<file path="src/rtl/imgproc_msg_reader_pkg.sv">
// rtl/imgproc_msg_reader_pkg.sv - shared constants, state enum and word decode for the message reader
package imgproc_msg_reader_pkg;

  // Slave register map (word addresses)
  localparam logic [2:0] REG_STATUS = 3'd0;
  localparam logic [2:0] READ_MSG   = 3'd1;

  // Status register: number of buffered words lives in [15:8]
  localparam int USEDW_MSB = 15;
  localparam int USEDW_LSB = 8;

  // "RBY", zero-extended
  localparam logic [31:0] MSG_HEADER_DEF = 32'h00524259;

  localparam int COORD_W = 11;

  typedef enum logic [2:0] {
    POLL_WAIT,
    STAT_RD,
    STAT_CHK,
    HDR_RD,
    HDR_CHK,
    DATA_RD,
    DATA_CHK,
    OUT
  } state_e;

  typedef struct packed {
    logic [COORD_W-1:0] x;
    logic [COORD_W-1:0] y;
  } coord_t;

  function automatic logic [7:0] status_usedw(input logic [31:0] word);
    return word[USEDW_MSB:USEDW_LSB];
  endfunction

  // x in [26:16], y in [10:0]; the gaps above each field are don't-care
  function automatic coord_t decode_word(input logic [31:0] word);
    coord_t c;
    c.x = word[26:16];
    c.y = word[10:0];
    return c;
  endfunction

endpackage

</file>
<file path="src/rtl/imgproc_msg_decode.sv">
// rtl/imgproc_msg_decode.sv - combinational split of a coordinate word into x and y
module imgproc_msg_decode
  import imgproc_msg_reader_pkg::*;
(
  input  logic [31:0]        word_i,
  output logic [COORD_W-1:0] x_o,
  output logic [COORD_W-1:0] y_o
);

  coord_t coord;

  assign coord = decode_word(word_i);
  assign x_o   = coord.x;
  assign y_o   = coord.y;

endmodule

</file>
<file path="src/rtl/imgproc_msg_reader.sv">
// rtl/imgproc_msg_reader.sv - Avalon-MM master draining bounding-box messages into decoded records
module imgproc_msg_reader
  import imgproc_msg_reader_pkg::*;
#(
  parameter int unsigned POLL_INTERVAL = 1000,
  parameter int unsigned MSG_WORDS     = 7,
  parameter logic [31:0] MSG_HEADER    = MSG_HEADER_DEF
) (
  input  logic        clk,
  input  logic        reset_n,
  output logic        m_chipselect,
  output logic        m_read,
  output logic [2:0]  m_address,
  input  logic [31:0] m_readdata,
  output logic        box_valid,
  input  logic        box_ready,
  output logic [10:0] r_xmin,
  output logic [10:0] r_ymin,
  output logic [10:0] r_xmax,
  output logic [10:0] r_ymax,
  output logic [10:0] b_xmin,
  output logic [10:0] b_ymin,
  output logic [10:0] b_xmax,
  output logic [10:0] b_ymax,
  output logic [10:0] y_xmin,
  output logic [10:0] y_ymin,
  output logic [10:0] y_xmax,
  output logic [10:0] y_ymax,
  output logic [7:0]  sync_err
);

  // Poll counter counts down from POLL_INTERVAL-1 so POLL_WAIT lasts exactly POLL_INTERVAL cycles
  localparam logic [10:0] POLL_LOAD = 11'(POLL_INTERVAL - 1);
  // Index of the last coordinate word (header excluded)
  localparam logic [2:0]  LAST_IDX  = 3'(MSG_WORDS - 2);

  state_e             state_q;
  logic [10:0]        poll_cnt_q;
  logic [2:0]         idx_q;
  logic               m_chipselect_q;
  logic               m_read_q;
  logic [2:0]         m_address_q;
  logic               box_valid_q;
  logic [7:0]         sync_err_q;
  logic [COORD_W-1:0] coord_q [12];

  logic [COORD_W-1:0] word_x;
  logic [COORD_W-1:0] word_y;
  logic [7:0]         usedw;

  imgproc_msg_decode u_decode (
    .word_i (m_readdata),
    .x_o    (word_x),
    .y_o    (word_y)
  );

  assign usedw = status_usedw(m_readdata);

  // Sequencer: every *_RD state strobes the bus for one cycle, every *_CHK state consumes m_readdata
  always_ff @(posedge clk or negedge reset_n) begin
    if (!reset_n) begin
      state_q        <= POLL_WAIT;
      poll_cnt_q     <= '0;
      idx_q          <= '0;
      m_chipselect_q <= 1'b0;
      m_read_q       <= 1'b0;
      m_address_q    <= REG_STATUS;
      box_valid_q    <= 1'b0;
      sync_err_q     <= '0;
      for (int i = 0; i < 12; i++) begin
        coord_q[i] <= '0;
      end
    end else begin
      case (state_q)
        POLL_WAIT: begin
          if (poll_cnt_q == 11'd0) begin
            state_q        <= STAT_RD;
            m_chipselect_q <= 1'b1;
            m_read_q       <= 1'b1;
            m_address_q    <= REG_STATUS;
          end else begin
            poll_cnt_q <= poll_cnt_q - 11'd1;
          end
        end
        STAT_RD: begin
          state_q        <= STAT_CHK;
          m_chipselect_q <= 1'b0;
          m_read_q       <= 1'b0;
        end
        STAT_CHK: begin
          if ({24'd0, usedw} >= MSG_WORDS) begin
            state_q        <= HDR_RD;
            m_chipselect_q <= 1'b1;
            m_read_q       <= 1'b1;
            m_address_q    <= READ_MSG;
          end else begin
            state_q    <= POLL_WAIT;
            poll_cnt_q <= POLL_LOAD;
          end
        end
        HDR_RD: begin
          state_q        <= HDR_CHK;
          m_chipselect_q <= 1'b0;
          m_read_q       <= 1'b0;
        end
        HDR_CHK: begin
          m_chipselect_q <= 1'b1;
          m_read_q       <= 1'b1;
          if (m_readdata == MSG_HEADER) begin
            idx_q       <= '0;
            state_q     <= DATA_RD;
            m_address_q <= READ_MSG;
          end else begin
            // One word is dropped; re-check the fill level before trying the next one as a header
            if (sync_err_q != 8'hFF) begin
              sync_err_q <= sync_err_q + 8'd1;
            end
            state_q     <= STAT_RD;
            m_address_q <= REG_STATUS;
          end
        end
        DATA_RD: begin
          state_q        <= DATA_CHK;
          m_chipselect_q <= 1'b0;
          m_read_q       <= 1'b0;
        end
        DATA_CHK: begin
          coord_q[{idx_q, 1'b0}] <= word_x;
          coord_q[{idx_q, 1'b1}] <= word_y;
          idx_q                  <= idx_q + 3'd1;
          if (idx_q == LAST_IDX) begin
            state_q     <= OUT;
            box_valid_q <= 1'b1;
          end else begin
            state_q        <= DATA_RD;
            m_chipselect_q <= 1'b1;
            m_read_q       <= 1'b1;
            m_address_q    <= READ_MSG;
          end
        end
        OUT: begin
          // Skip the poll wait after a handshake so queued messages drain back to back
          if (box_ready) begin
            box_valid_q    <= 1'b0;
            state_q        <= STAT_RD;
            m_chipselect_q <= 1'b1;
            m_read_q       <= 1'b1;
            m_address_q    <= REG_STATUS;
          end
        end
        default: begin
          state_q        <= POLL_WAIT;
          poll_cnt_q     <= '0;
          m_chipselect_q <= 1'b0;
          m_read_q       <= 1'b0;
          box_valid_q    <= 1'b0;
        end
      endcase
    end
  end

  assign m_chipselect = m_chipselect_q;
  assign m_read       = m_read_q;
  assign m_address    = m_address_q;
  assign box_valid    = box_valid_q;
  assign sync_err     = sync_err_q;

  assign r_xmin = coord_q[0];
  assign r_ymin = coord_q[1];
  assign r_xmax = coord_q[2];
  assign r_ymax = coord_q[3];
  assign b_xmin = coord_q[4];
  assign b_ymin = coord_q[5];
  assign b_xmax = coord_q[6];
  assign b_ymax = coord_q[7];
  assign y_xmin = coord_q[8];
  assign y_ymin = coord_q[9];
  assign y_xmax = coord_q[10];
  assign y_ymax = coord_q[11];

endmodule
</file>
<file path="config.mk">
export PLATFORM = asap7
export DESIGN_NAME = imgproc_msg_reader
export DESIGN_NICKNAME = d
export VERILOG_FILES = /design/src/rtl/imgproc_msg_reader_pkg.sv /design/src/rtl/imgproc_msg_decode.sv /design/src/rtl/imgproc_msg_reader.sv
export SDC_FILE = /design/constraint.sdc
export NUM_CORES = 1
export LEC_CHECK = 0
export ABC_AREA = 0
export ABC_CLOCK_PERIOD_IN_PS = 460
export BUFFER_PORTS_ARGS = -buffer_cell BUFx2_ASAP7_75t_R
export CAP_MARGIN = 20
export CORE_MARGIN = 3
export CORE_UTILIZATION = 50
export CORNER = WC
export CTS_CLUSTER_SIZE = 20
export DETAILED_ROUTE_END_ITERATION = 6
export PLACE_DENSITY = 0.86
export RECOVER_POWER = 50
export SYNTH_ARGS = -nofsm -noshare
export SYNTH_HDL_FRONTEND = slang
export SYNTH_SLANG_ARGS = --single-unit
</file>
<file path="constraint.sdc">
# times in ps, capacitances in fF
create_clock -name clk -period 460 [get_ports clk]
set_input_delay 0 -clock clk [delete_from_list [all_inputs] [get_ports clk]]
set_output_delay 0 -clock clk [all_outputs]
set_load 1 [all_outputs]
</file>
==> results of run 1 <==
==> power by group through the flow <==
stage | Clock [W] | Combinational [W] | Sequential (W)
2_1_floorplan | 0 | 0.000371 | 0.000549
3_3_place_gp | 0 | 0.000557 | 0.000557
3_5_place_dp | 0 | 0.000566 | 0.000558
4_1_cts | 0.000286 | 0.000595 | 0.000554
5_1_grt | 0.000296 | 0.000632 | 0.000563
6_report | 0.000285 | 0.000595 | 0.000556
==> sequential cells by signal, summed over array words and instances (netlist names) <==
| signal | flops |
|---|---|
| b_xmax | 11 |
| b_xmin | 11 |
| b_ymax | 11 |
| b_ymin | 11 |
| box_valid | 1 |
| idx_q | 3 |
| m_address | 1 |
| m_read | 1 |
| poll_cnt_q | 11 |
| r_xmax | 11 |
| r_xmin | 11 |
| r_ymax | 11 |
| r_ymin | 11 |
| state_q | 3 |
| sync_err | 8 |
| y_xmax | 11 |
| y_xmin | 11 |
| y_ymax | 11 |
| y_ymin | 11 |
==> kinds of logic after synthesis <==
kind of cell	after synthesis	share of synthesized area
XOR/XNOR	10	0.0152
AND/OR/NAND/NOR	204	0.174
flip-flops	160	0.571
other	2	0.000824
buffers and inverters	194	0.0929
AO/OA/AOI/OAI	168	0.146
==> critical path: stages (launching register included) <==
cell	delay [ps]
DFFASRHQNx1	116
NOR2x1	48
AND2x2	47
AND4x1	48
BUFx8	63
NOR2x1	33
AO21x1	39
BUFx2	30
==> routing by layer <==
metal / global-route usage / routed length [um] / vias to the layer above
M7: 0 / 0 / -
M6: 0 / 0 / 0
M5: 0.0261 / 151 / 0
M4: 0.0408 / 480 / 129
M3: 0.164 / 1440 / 774
M2: 0.169 / 912 / 4461
M1: - / - / 3038
==> per-stage QoR <==
stage           util  instances
6_report       0.684       1315
5_1_grt        0.684       1315
4_1_cts        0.682       1305
3_5_place_dp   0.622       1179
3_3_place_gp   0.622       1179
2_1_floorplan      -        898
==> layout make-up <==
cell class                      instances  area [sq um]  share of cell area
Tap cell                              106          3.09              0.0217
Timing Repair Buffer                  314          23.2               0.163
Clock buffer                           20          3.95              0.0278
Tie cell                              162          7.09              0.0498
Inverter                              158          6.94              0.0488
Sequential cell                       160          60.7               0.426
Clock inverter                         12          1.41             0.00994
Multi-Input combinational cell        383          35.9               0.252
==> final timing paths <==
kind | end | slack (ps) | depth (start not counted) | from
max | r_xmin[8]$_DFFE_PN0P_ | 13 | 7 | state_q[1]$_DFFE_PN0P_
min | y_xmax[1]$_DFFE_PN0P_ | 6 | 5 | m_readdata[17]
max reg2reg | r_xmin[8]$_DFFE_PN0P_ | 13 | 7 | state_q[1]$_DFFE_PN0P_
min reg2reg | poll_cnt_q[10]$_DFFE_PN0P_ | 84 | 1 | poll_cnt_q[10]$_DFFE_PN0P_
max in group asynchronous | b_ymax[2]$_DFFE_PN0P_ | 122 | 8 | reset_n
min in group asynchronous | poll_cnt_q[9]$_DFFE_PN0P_ | 67 | 7 | reset_n
==> layout by cell type, fill, tap and decap left out, drive strengths merged, types with 8 or more instances in the layout <==
cell type,instances
BUF,334
INV,169
DFFASRHQN,160
TIEHI,160
NOR2,140
AO21,139
AND3,16
OA21,11
AOI21,10
OR2,9
XNOR2,9
AND4,9
NAND2,8
==> what timing repair did <==
item | 4_1_cts | 5_1_grt
endpoints found under the setup margin | 0 | 20
hold buffers | 94 | 8
hold endpoints to repair | 225 | 19
setup buffers | 0 | 1
==> metrics.txt, run 1 <==
crit share post-route 0.971; Final setup viols 0; synthesized area per cell 0.144 sq um; TritonRoute pass-1 iters 4; Worst Setup End Kind flop; IO Count 181; Slew @ Worst Pin 328 ps; mapped cell area 106 sq um; Final HPWL DP 2090 um; worst hold slack 5.72 ps; VDD IR-drop max 3.35 mV; Final Hold Fails 0; routed wire length 2980 um; top cells by area, synth DFFASRHQNx1, NOR2x1, AO21x1, INVx1, BUFx2; vias in the first global route 7497; PortBufs 178; # H-tree levels 4; share of cells above drive strength 1 0.323; ys flop type DFFASRHQNx1; GRT Util Overall 0.0818; initial DRC count 241; yosys warns 1; Psw 0.000502 W; Comb pwr share 0.414; Post-synth top cells DFFASRHQNx1, INVx1, NOR2x1, AO21x1, BUFx2; unrepaired setup endpoints after global routing no; violated checks slew limit; Net Sw Frac 0.350; vias per cell 6.39; GRT overflow 0; first-pass GRT wire length 4360 um; Internal Pwr Total 0.000933 W; ANT nets after route 0; HP Class primary input to flop; Slew headroom -0.0260; Post-Syn Instances 738; Die X 20.6 um; Ant. Diodes 0; Yosys cell types 37; CP required 578 ps; Synth top area share 0.571; Post-DP Area 129 sq um; clock sinks 160; filler cell count 956; f_max 2240 MHz; die area 423 sq um; Max-cap violations 0; nets@finish 1231; Worst-Skew Late Latency 129 ps; Design Area, Final 142 sq um; Area Growth Syn to Fin 33.9%; Setup Skew 11.8 ps; Synth area leader DFFASRHQNx1; via count 8402; Sequential Power Share 0.387; Worst Setup Start Kind flop; largest net degree at the start of global routing 47; Sum Neg Setup Slack 0 ps; TritonCTS buffer count 17; clock-pin slew on the worst setup and hold paths 25 ps; arrival time worst endpoint 565 ps; power per cell area 10100 mW/mm^2; total power 0.00144 W; Clk pwr share 0.199; Initial Utilization 0.511; status finished with violations; kind of critical path flop to flop; DRC viols 0; die height 20.6 um; final worst setup slack 13.3 ps; P_leak 1510 nW; deepest clock path buffer count 2; CTS tree built; post-layout minimum cycle time 447 ps; GPL Wtd Cong 0.551; Critical Path Fanout Max 44; Synth Register Bits 160; Async SR Flop Fraction 1.00; post-synthesis sequential area ratio 0.571; wire per inst 2.27 um; CORE AREA 208 sq um; CTS Root Cell BUFx4; fin. max-slew vios 47; dpl ws 8.26 ps; Site Rows 53; most common cell in the synthesized netlist DFFASRHQNx1
(Power assumes the default switching activity.)
==> run 2, diff against run 1 <==
- CAP_MARGIN: 20 -> default
- RECOVER_POWER: 50 -> default
==> run 2 against run 1 <==
The run now ends clean. Wire length is 0.27% lower. Register-to-register slack barely moved. First-iteration DRC count rose by 0.83%. Sequential power about the same. Sequential share of layout area decreased by 0.10 points. Utilization rose by 0.17 points. Clock skew grew 1.1 ps. Final area up 0.25%. Final cell count unchanged. Maximum frequency about the same. Clock power is essentially flat. Critical path type unchanged. Critical endpoint unchanged. Largest power group unchanged. Highest routed layer unchanged.
==> metrics.txt, run 2 (synthesized netlist as in run 1, its figures left out) <==
TritonCTS buffer count 17 (unchanged); die area 423 sq um (unchanged); Worst Setup Start Kind flop; CTS Root Cell BUFx4; Sum Neg Setup Slack 0 ps (unchanged); Slew headroom 0.603 (+0.629); most frequent cells in the layout BUFx2, DFFASRHQNx1, TIEHIx1, INVx1, NOR2x1; wire per inst 2.26 um (-0.27%); ANT nets after route 0 (unchanged); RR Startpoint state_q[1]$_DFFE_PN0P_; Internal Pwr Total 0.000933 W (about the same); via count 8394 (-0.095%); Initial Utilization 0.511 (unchanged); unrepaired setup endpoints after global routing no; CORE AREA 208 sq um (unchanged); Register Area 60.7 sq um (unchanged); Area Growth Syn to Fin 34.3%; vias in the first global route 7497 (unchanged); filler cell count 954 (-0.21%); Worst Setup End Kind flop; clock-pin slew on the worst setup and hold paths 26 ps (about the same); Clk pwr share 0.198 (about the same); P_leak 1520 nW (+0.59%); Site Rows 53 (unchanged); Die X 20.6 um (unchanged); # H-tree levels 4 (unchanged); fin. max-slew vios 0 (-100%); Final setup viols 0 (unchanged); status finished, final reports clean; Psw 0.000502 W (about the same); Comb pwr share 0.414 (about the same); f_max 2240 MHz (about the same); final worst setup slack 13.0 ps (-0.273 ps); Ant. Diodes 0 (unchanged); routed wire length 2970 um (-0.27%); largest net degree at the start of global routing 47 (unchanged); Critical Path Fanout Max 44 (unchanged); multi-input logic area 35.9 sq um (unchanged); Setup Skew 12.8 ps (+1.06 ps); post-layout minimum cycle time 447 ps (+0.273 ps); Sequential Power Share 0.387 (about the same); GRT Util Overall 0.0818 (unchanged); clock sinks 160 (unchanged); Final HPWL DP 2090 um (unchanged); first-pass GRT wire length 4360 um (unchanged); share of cells above drive strength 1 0.323 (unchanged); Hold Startpoint m_readdata[22]; die height 20.6 um (unchanged); GRT overflow 0 (unchanged); Slew @ Worst Pin 127 ps (-201 ps); HP Class primary input to flop; CP required 579 ps (about the same); TritonRoute pass-1 iters 4 (unchanged); IO Count 181 (unchanged); kind of critical path flop to flop; commonest non-fill, non-tap cell in the layout BUFx2; Worst-Skew Late Latency 130 ps (about the same); initial DRC count 243 (+0.83%); Final Hold Fails 0 (unchanged); Max-cap violations 0 (unchanged); VDD IR-drop max 3.35 mV (+0.20%); arrival time worst endpoint 566 ps (about the same); vias per cell 6.38 (about the same); crit share post-route 0.972 (about the same); dpl ws 8.26 ps (unchanged); Post-DP Area 129 sq um (unchanged); nets@finish 1231 (unchanged); CTS tree built; DRC viols 0 (unchanged); power per cell area 10100 mW/mm^2 (-0.22%); Setup crit start state_q[1]$_DFFE_PN0P_; GPL Wtd Cong 0.551 (unchanged); deepest clock path buffer count 2 (unchanged); Design Area, Final 143 sq um (+0.25%); PortBufs 178 (unchanged); Net Sw Frac 0.349 (about the same)
==> run 2: changes by cell type in the layout (fill, tap and decap cells not counted) <==
cell	previous run	this run
BUFx8	2	3
BUFx2	304	298
BUFx6f	0	3
BUFx3	6	8
==> run 2: power groups by stage <==
stage,Sequential (W),Clock (W),Combinational [W]
after floorplan,0.000549,0,0.000371
after global placement,0.000557,0,0.000557
after detailed placement,0.000558,0,0.000566
after CTS,0.000554,0.000286,0.000595
after global routing,0.000563,0.000296,0.000633
final,0.000556,0.000285,0.000595
==> run 2: metal layers <==
| layer | track usage | routed length, um | up-vias |
|---|---|---|---|
| M1 | - | - | 3038 |
| M2 | 0.169 | 902 | 4461 |
| M3 | 0.164 | 1430 | 760 |
| M4 | 0.0408 | 484 | 135 |
| M5 | 0.0261 | 153 | 0 |
| M6 | 0 | 0 | 0 |
| M7 | 0 | 0 | - |
==> run 2: cell type report <==
class | count | share of cell area
clock buffer | 20 | 0.0277
clock inverter | 12 | 0.00992
inverter | 158 | 0.0487
multi-input combinational | 383 | 0.252
sequential | 160 | 0.425
tap | 106 | 0.0217
tie | 162 | 0.0497
timing repair buffer | 314 | 0.165
==> run 2: final timing paths <==
check | endpoint | slack, ps | cells after the start
max | r_xmin[8]$_DFFE_PN0P_ | 13 | 7
max reg2reg | r_xmin[8]$_DFFE_PN0P_ | 13 | 7
min | y_xmin[6]$_DFFE_PN0P_ | 4 | 5
min reg2reg | poll_cnt_q[10]$_DFFE_PN0P_ | 84 | 1
max in group asynchronous | b_ymax[2]$_DFFE_PN0P_ | 322 | 8
min in group asynchronous | poll_cnt_q[9]$_DFFE_PN0P_ | 10 | 7
==> run 2: critical path, cell delays in order, from the launching register on <==
cell and delay, ps:
DFFASRHQNx1 116, NOR2x1 48, AND2x2 47, AND4x1 48, BUFx8 63, NOR2x1 33
AO21x1 39, BUFx2 30
==> run 2: through the flow <==
step           power [W]  hold WS, ps  utilization  instances
2_1_floorplan   0.000920        -28.2            -        898
3_3_place_gp     0.00111         44.1        0.622       1179
3_5_place_dp     0.00112         44.6        0.622       1179
4_1_cts          0.00144        0.402        0.682       1305
5_1_grt          0.00149        -2.09        0.686       1315
6_report         0.00144         3.89        0.686       1315
==> run 2: what timing repair did <==
action                                  in CTS  in global routing
hold endpoints to repair                   225                 19
endpoints found under the setup margin       0                 20
setup buffers                                0                  1
hold buffers                                94                  8
==> run 3, diff against run 2 <==
- BUFFER_PORTS_ARGS: -buffer_cell BUFx2_ASAP7_75t_R -> default
- CORE_UTILIZATION: 50 -> 55
- DONT_BUFFER_PORTS: default -> 1
- PLACE_DENSITY: 0.86 -> 0.84
==> run 3 against run 2 <==
First-iteration DRC count grew 4.5%. Final cell count shrank 12%. Count of clock-buffer cells in the layout grew 1. Via count shrank 5.2%. Wire length shrank 0.10%. Utilization grew 2.4 points. Die area shrank 6.5%. Register-to-register slack lost 6 ps. Global-route usage grew 0.52 points. Critical path depth is the same. Final area shrank 7.0%.
==> metrics.txt, run 3 (synthesized netlist as in run 1, its figures left out) <==
dpl ws 26.2 ps (+17.9 ps); most frequent cells in the layout DFFASRHQNx1, TIEHIx1, INVx1, BUFx2, NOR2x1; HP Class primary input to flop; post-layout minimum cycle time 453 ps (+5.87 ps); # H-tree levels 4 (unchanged); unrepaired setup endpoints after global routing yes; Slew headroom 0.576 (-0.0274); initial DRC count 254 (+4.5%); clock-pin slew on the worst setup and hold paths 25 ps (about the same); TritonRoute pass-1 iters 4 (unchanged); crit share post-route 0.984 (+0.0128); Critical Path Fanout Max 22 (-50%); ANT nets after route 0 (unchanged); Final setup viols 0 (unchanged); Worst-Skew Late Latency 124 ps (-5 ps); die height 19.9 um (-3.3%); Site Rows 50 (-5.7%); largest stage delay on the critical path 120 ps (+3 ps); Worst Setup End Kind flop; filler cell count 839 (-12%); fin. max-slew vios 0 (unchanged); wire per inst 2.56 um (+13%); Post-DP Area 115 sq um (-11%); Final Hold Fails 0 (unchanged); GPL Wtd Cong 0.553 (+0.36%); Ant. Diodes 0 (unchanged); CTS tree built; f_max 2210 MHz (-1.3%); kind of critical path flop to flop; Setup crit start state_q[2]$_DFFE_PN0P_; Die X 19.9 um (-3.3%); final worst setup slack 7.15 ps (-5.87 ps); Initial Utilization 0.569 (+0.0582); Max-cap violations 0 (unchanged); TritonCTS buffer count 17 (unchanged); power per cell area 10100 mW/mm^2 (+0.13%); Worst Setup Start Kind flop; Area Growth Syn to Fin 24.8%; vias per cell 6.86 (+7.5%); deepest clock path buffer count 2 (unchanged); GRT Util Overall 0.0870 (+0.00518); routed wire length 2970 um (-0.10%); IO Count 181 (unchanged); PortBufs 0 (-100%); GRT overflow 0 (unchanged); clock sinks 160 (unchanged); Hold Startpoint m_readdata[11]; arrival time worst endpoint 568 ps (about the same); via count 7957 (-5.2%); status finished, final reports clean; CTS Root Cell BUFx4; vias in the first global route 7074 (-5.6%); DRC viols 0 (unchanged); share of cells above drive strength 1 0.229 (-0.0942); Design Area, Final 133 sq um (-7.0%); P_leak 1300 nW (-14%); die area 396 sq um (-6.5%); VDD IR-drop max 3.91 mV (+17%); RR Startpoint state_q[2]$_DFFE_PN0P_; crit path cell chain NOR2x1 > AND3x1 > AND3x1 > BUFx3 > NOR2x1 > AO21x1 > BUFx2; nets@finish 1082 (-12%); largest net degree at the start of global routing 161 (+240%); Slew @ Worst Pin 136 ps (+8.78 ps); CORE AREA 187 sq um (-10%); CP required 575 ps (-4 ps); Slowest-stage cell, CP DFFASRHQNx1; first-pass GRT wire length 4210 um (-3.4%); Setup Skew 8.53 ps (-4.28 ps); Final HPWL DP 1940 um (-7.3%)
==> run 3: cell count changes in the layout (fill, tap and decap cells not counted), sizes merged <==
| cell | before | now |
|---|---|---|
| INV | 169 | 167 |
| CKINVDC | 1 | 2 |
| BUF | 334 | 187 |
| AOI21 | 10 | 9 |
==> run 3: layout make-up <==
class	count	area, sq um	share of cell area
flip-flops and latches	160	60.7	0.457
multi-input cells	382	35.8	0.270
clock buffers	21	4.10	0.0309
repair buffers	166	13.5	0.102
tie cells	162	7.09	0.0534
well taps	100	2.92	0.0220
inverters	158	6.94	0.0523
clock inverters	11	1.59	0.0120
==> run 3: routing by layer <==
metal  wire (um)  GRT usage  vias to the layer above
M2           863      0.174                     4290
M3          1450      0.178                      765
M4           465     0.0403                      162
M5           185     0.0321                        2
M1             -          -                     2738
M6             0          0                        0
M7             0          0                        -
==> run 3: where the power goes <==
group	internal [W]	switching [W]
Combinational	0.000242	0.000247
Clock	0.000157	0.000134
Sequential	0.000458	0.0000976
Total	0.000857	0.000479
==> run 3: path summary, 6_finish.rpt <==
path                                         endpoint  slack, ps  cells after the start
max                             b_ymax[0]$_DFFE_PN0P_          7                      7
min                         poll_cnt_q[1]$_DFFE_PN0P_          3                      6
max reg2reg                     b_ymax[0]$_DFFE_PN0P_          7                      7
min reg2reg                poll_cnt_q[10]$_DFFE_PN0P_         88                      1
max in group asynchronous   poll_cnt_q[3]$_DFFE_PN0P_        249                      9
min in group asynchronous       r_ymax[4]$_DFFE_PN0P_         24                      7
==> run 3: per-stage QoR <==
stage	hold WS [ps]	util	power [W]	TNS, ps	instances
after floorplan	-28.2	-	0.000920	0	898
after global placement	-21.2	0.619	0.000987	0	986
after detailed placement	-21.9	0.619	0.000997	0	986
after CTS	0.0299	0.703	0.00133	0	1152
after global routing	0.284	0.710	0.00138	-20.8	1160
final	3.43	0.710	0.00134	0	1160
==> run 3: worst max-delay path, delay by kind of cell, from the launching register on <==
family | cells | cell delay, ps
compound gates | 1 | 37
buf+inv | 2 | 97
flops | 1 | 120
simple gates | 4 | 183
==> run 3: what timing repair did <==
action / CTS / global route
hold buffers: 134 / 4
endpoints found under the setup margin: 0 / 16
setup buffers: 0 / 2
hold endpoints to repair: 307 / 29
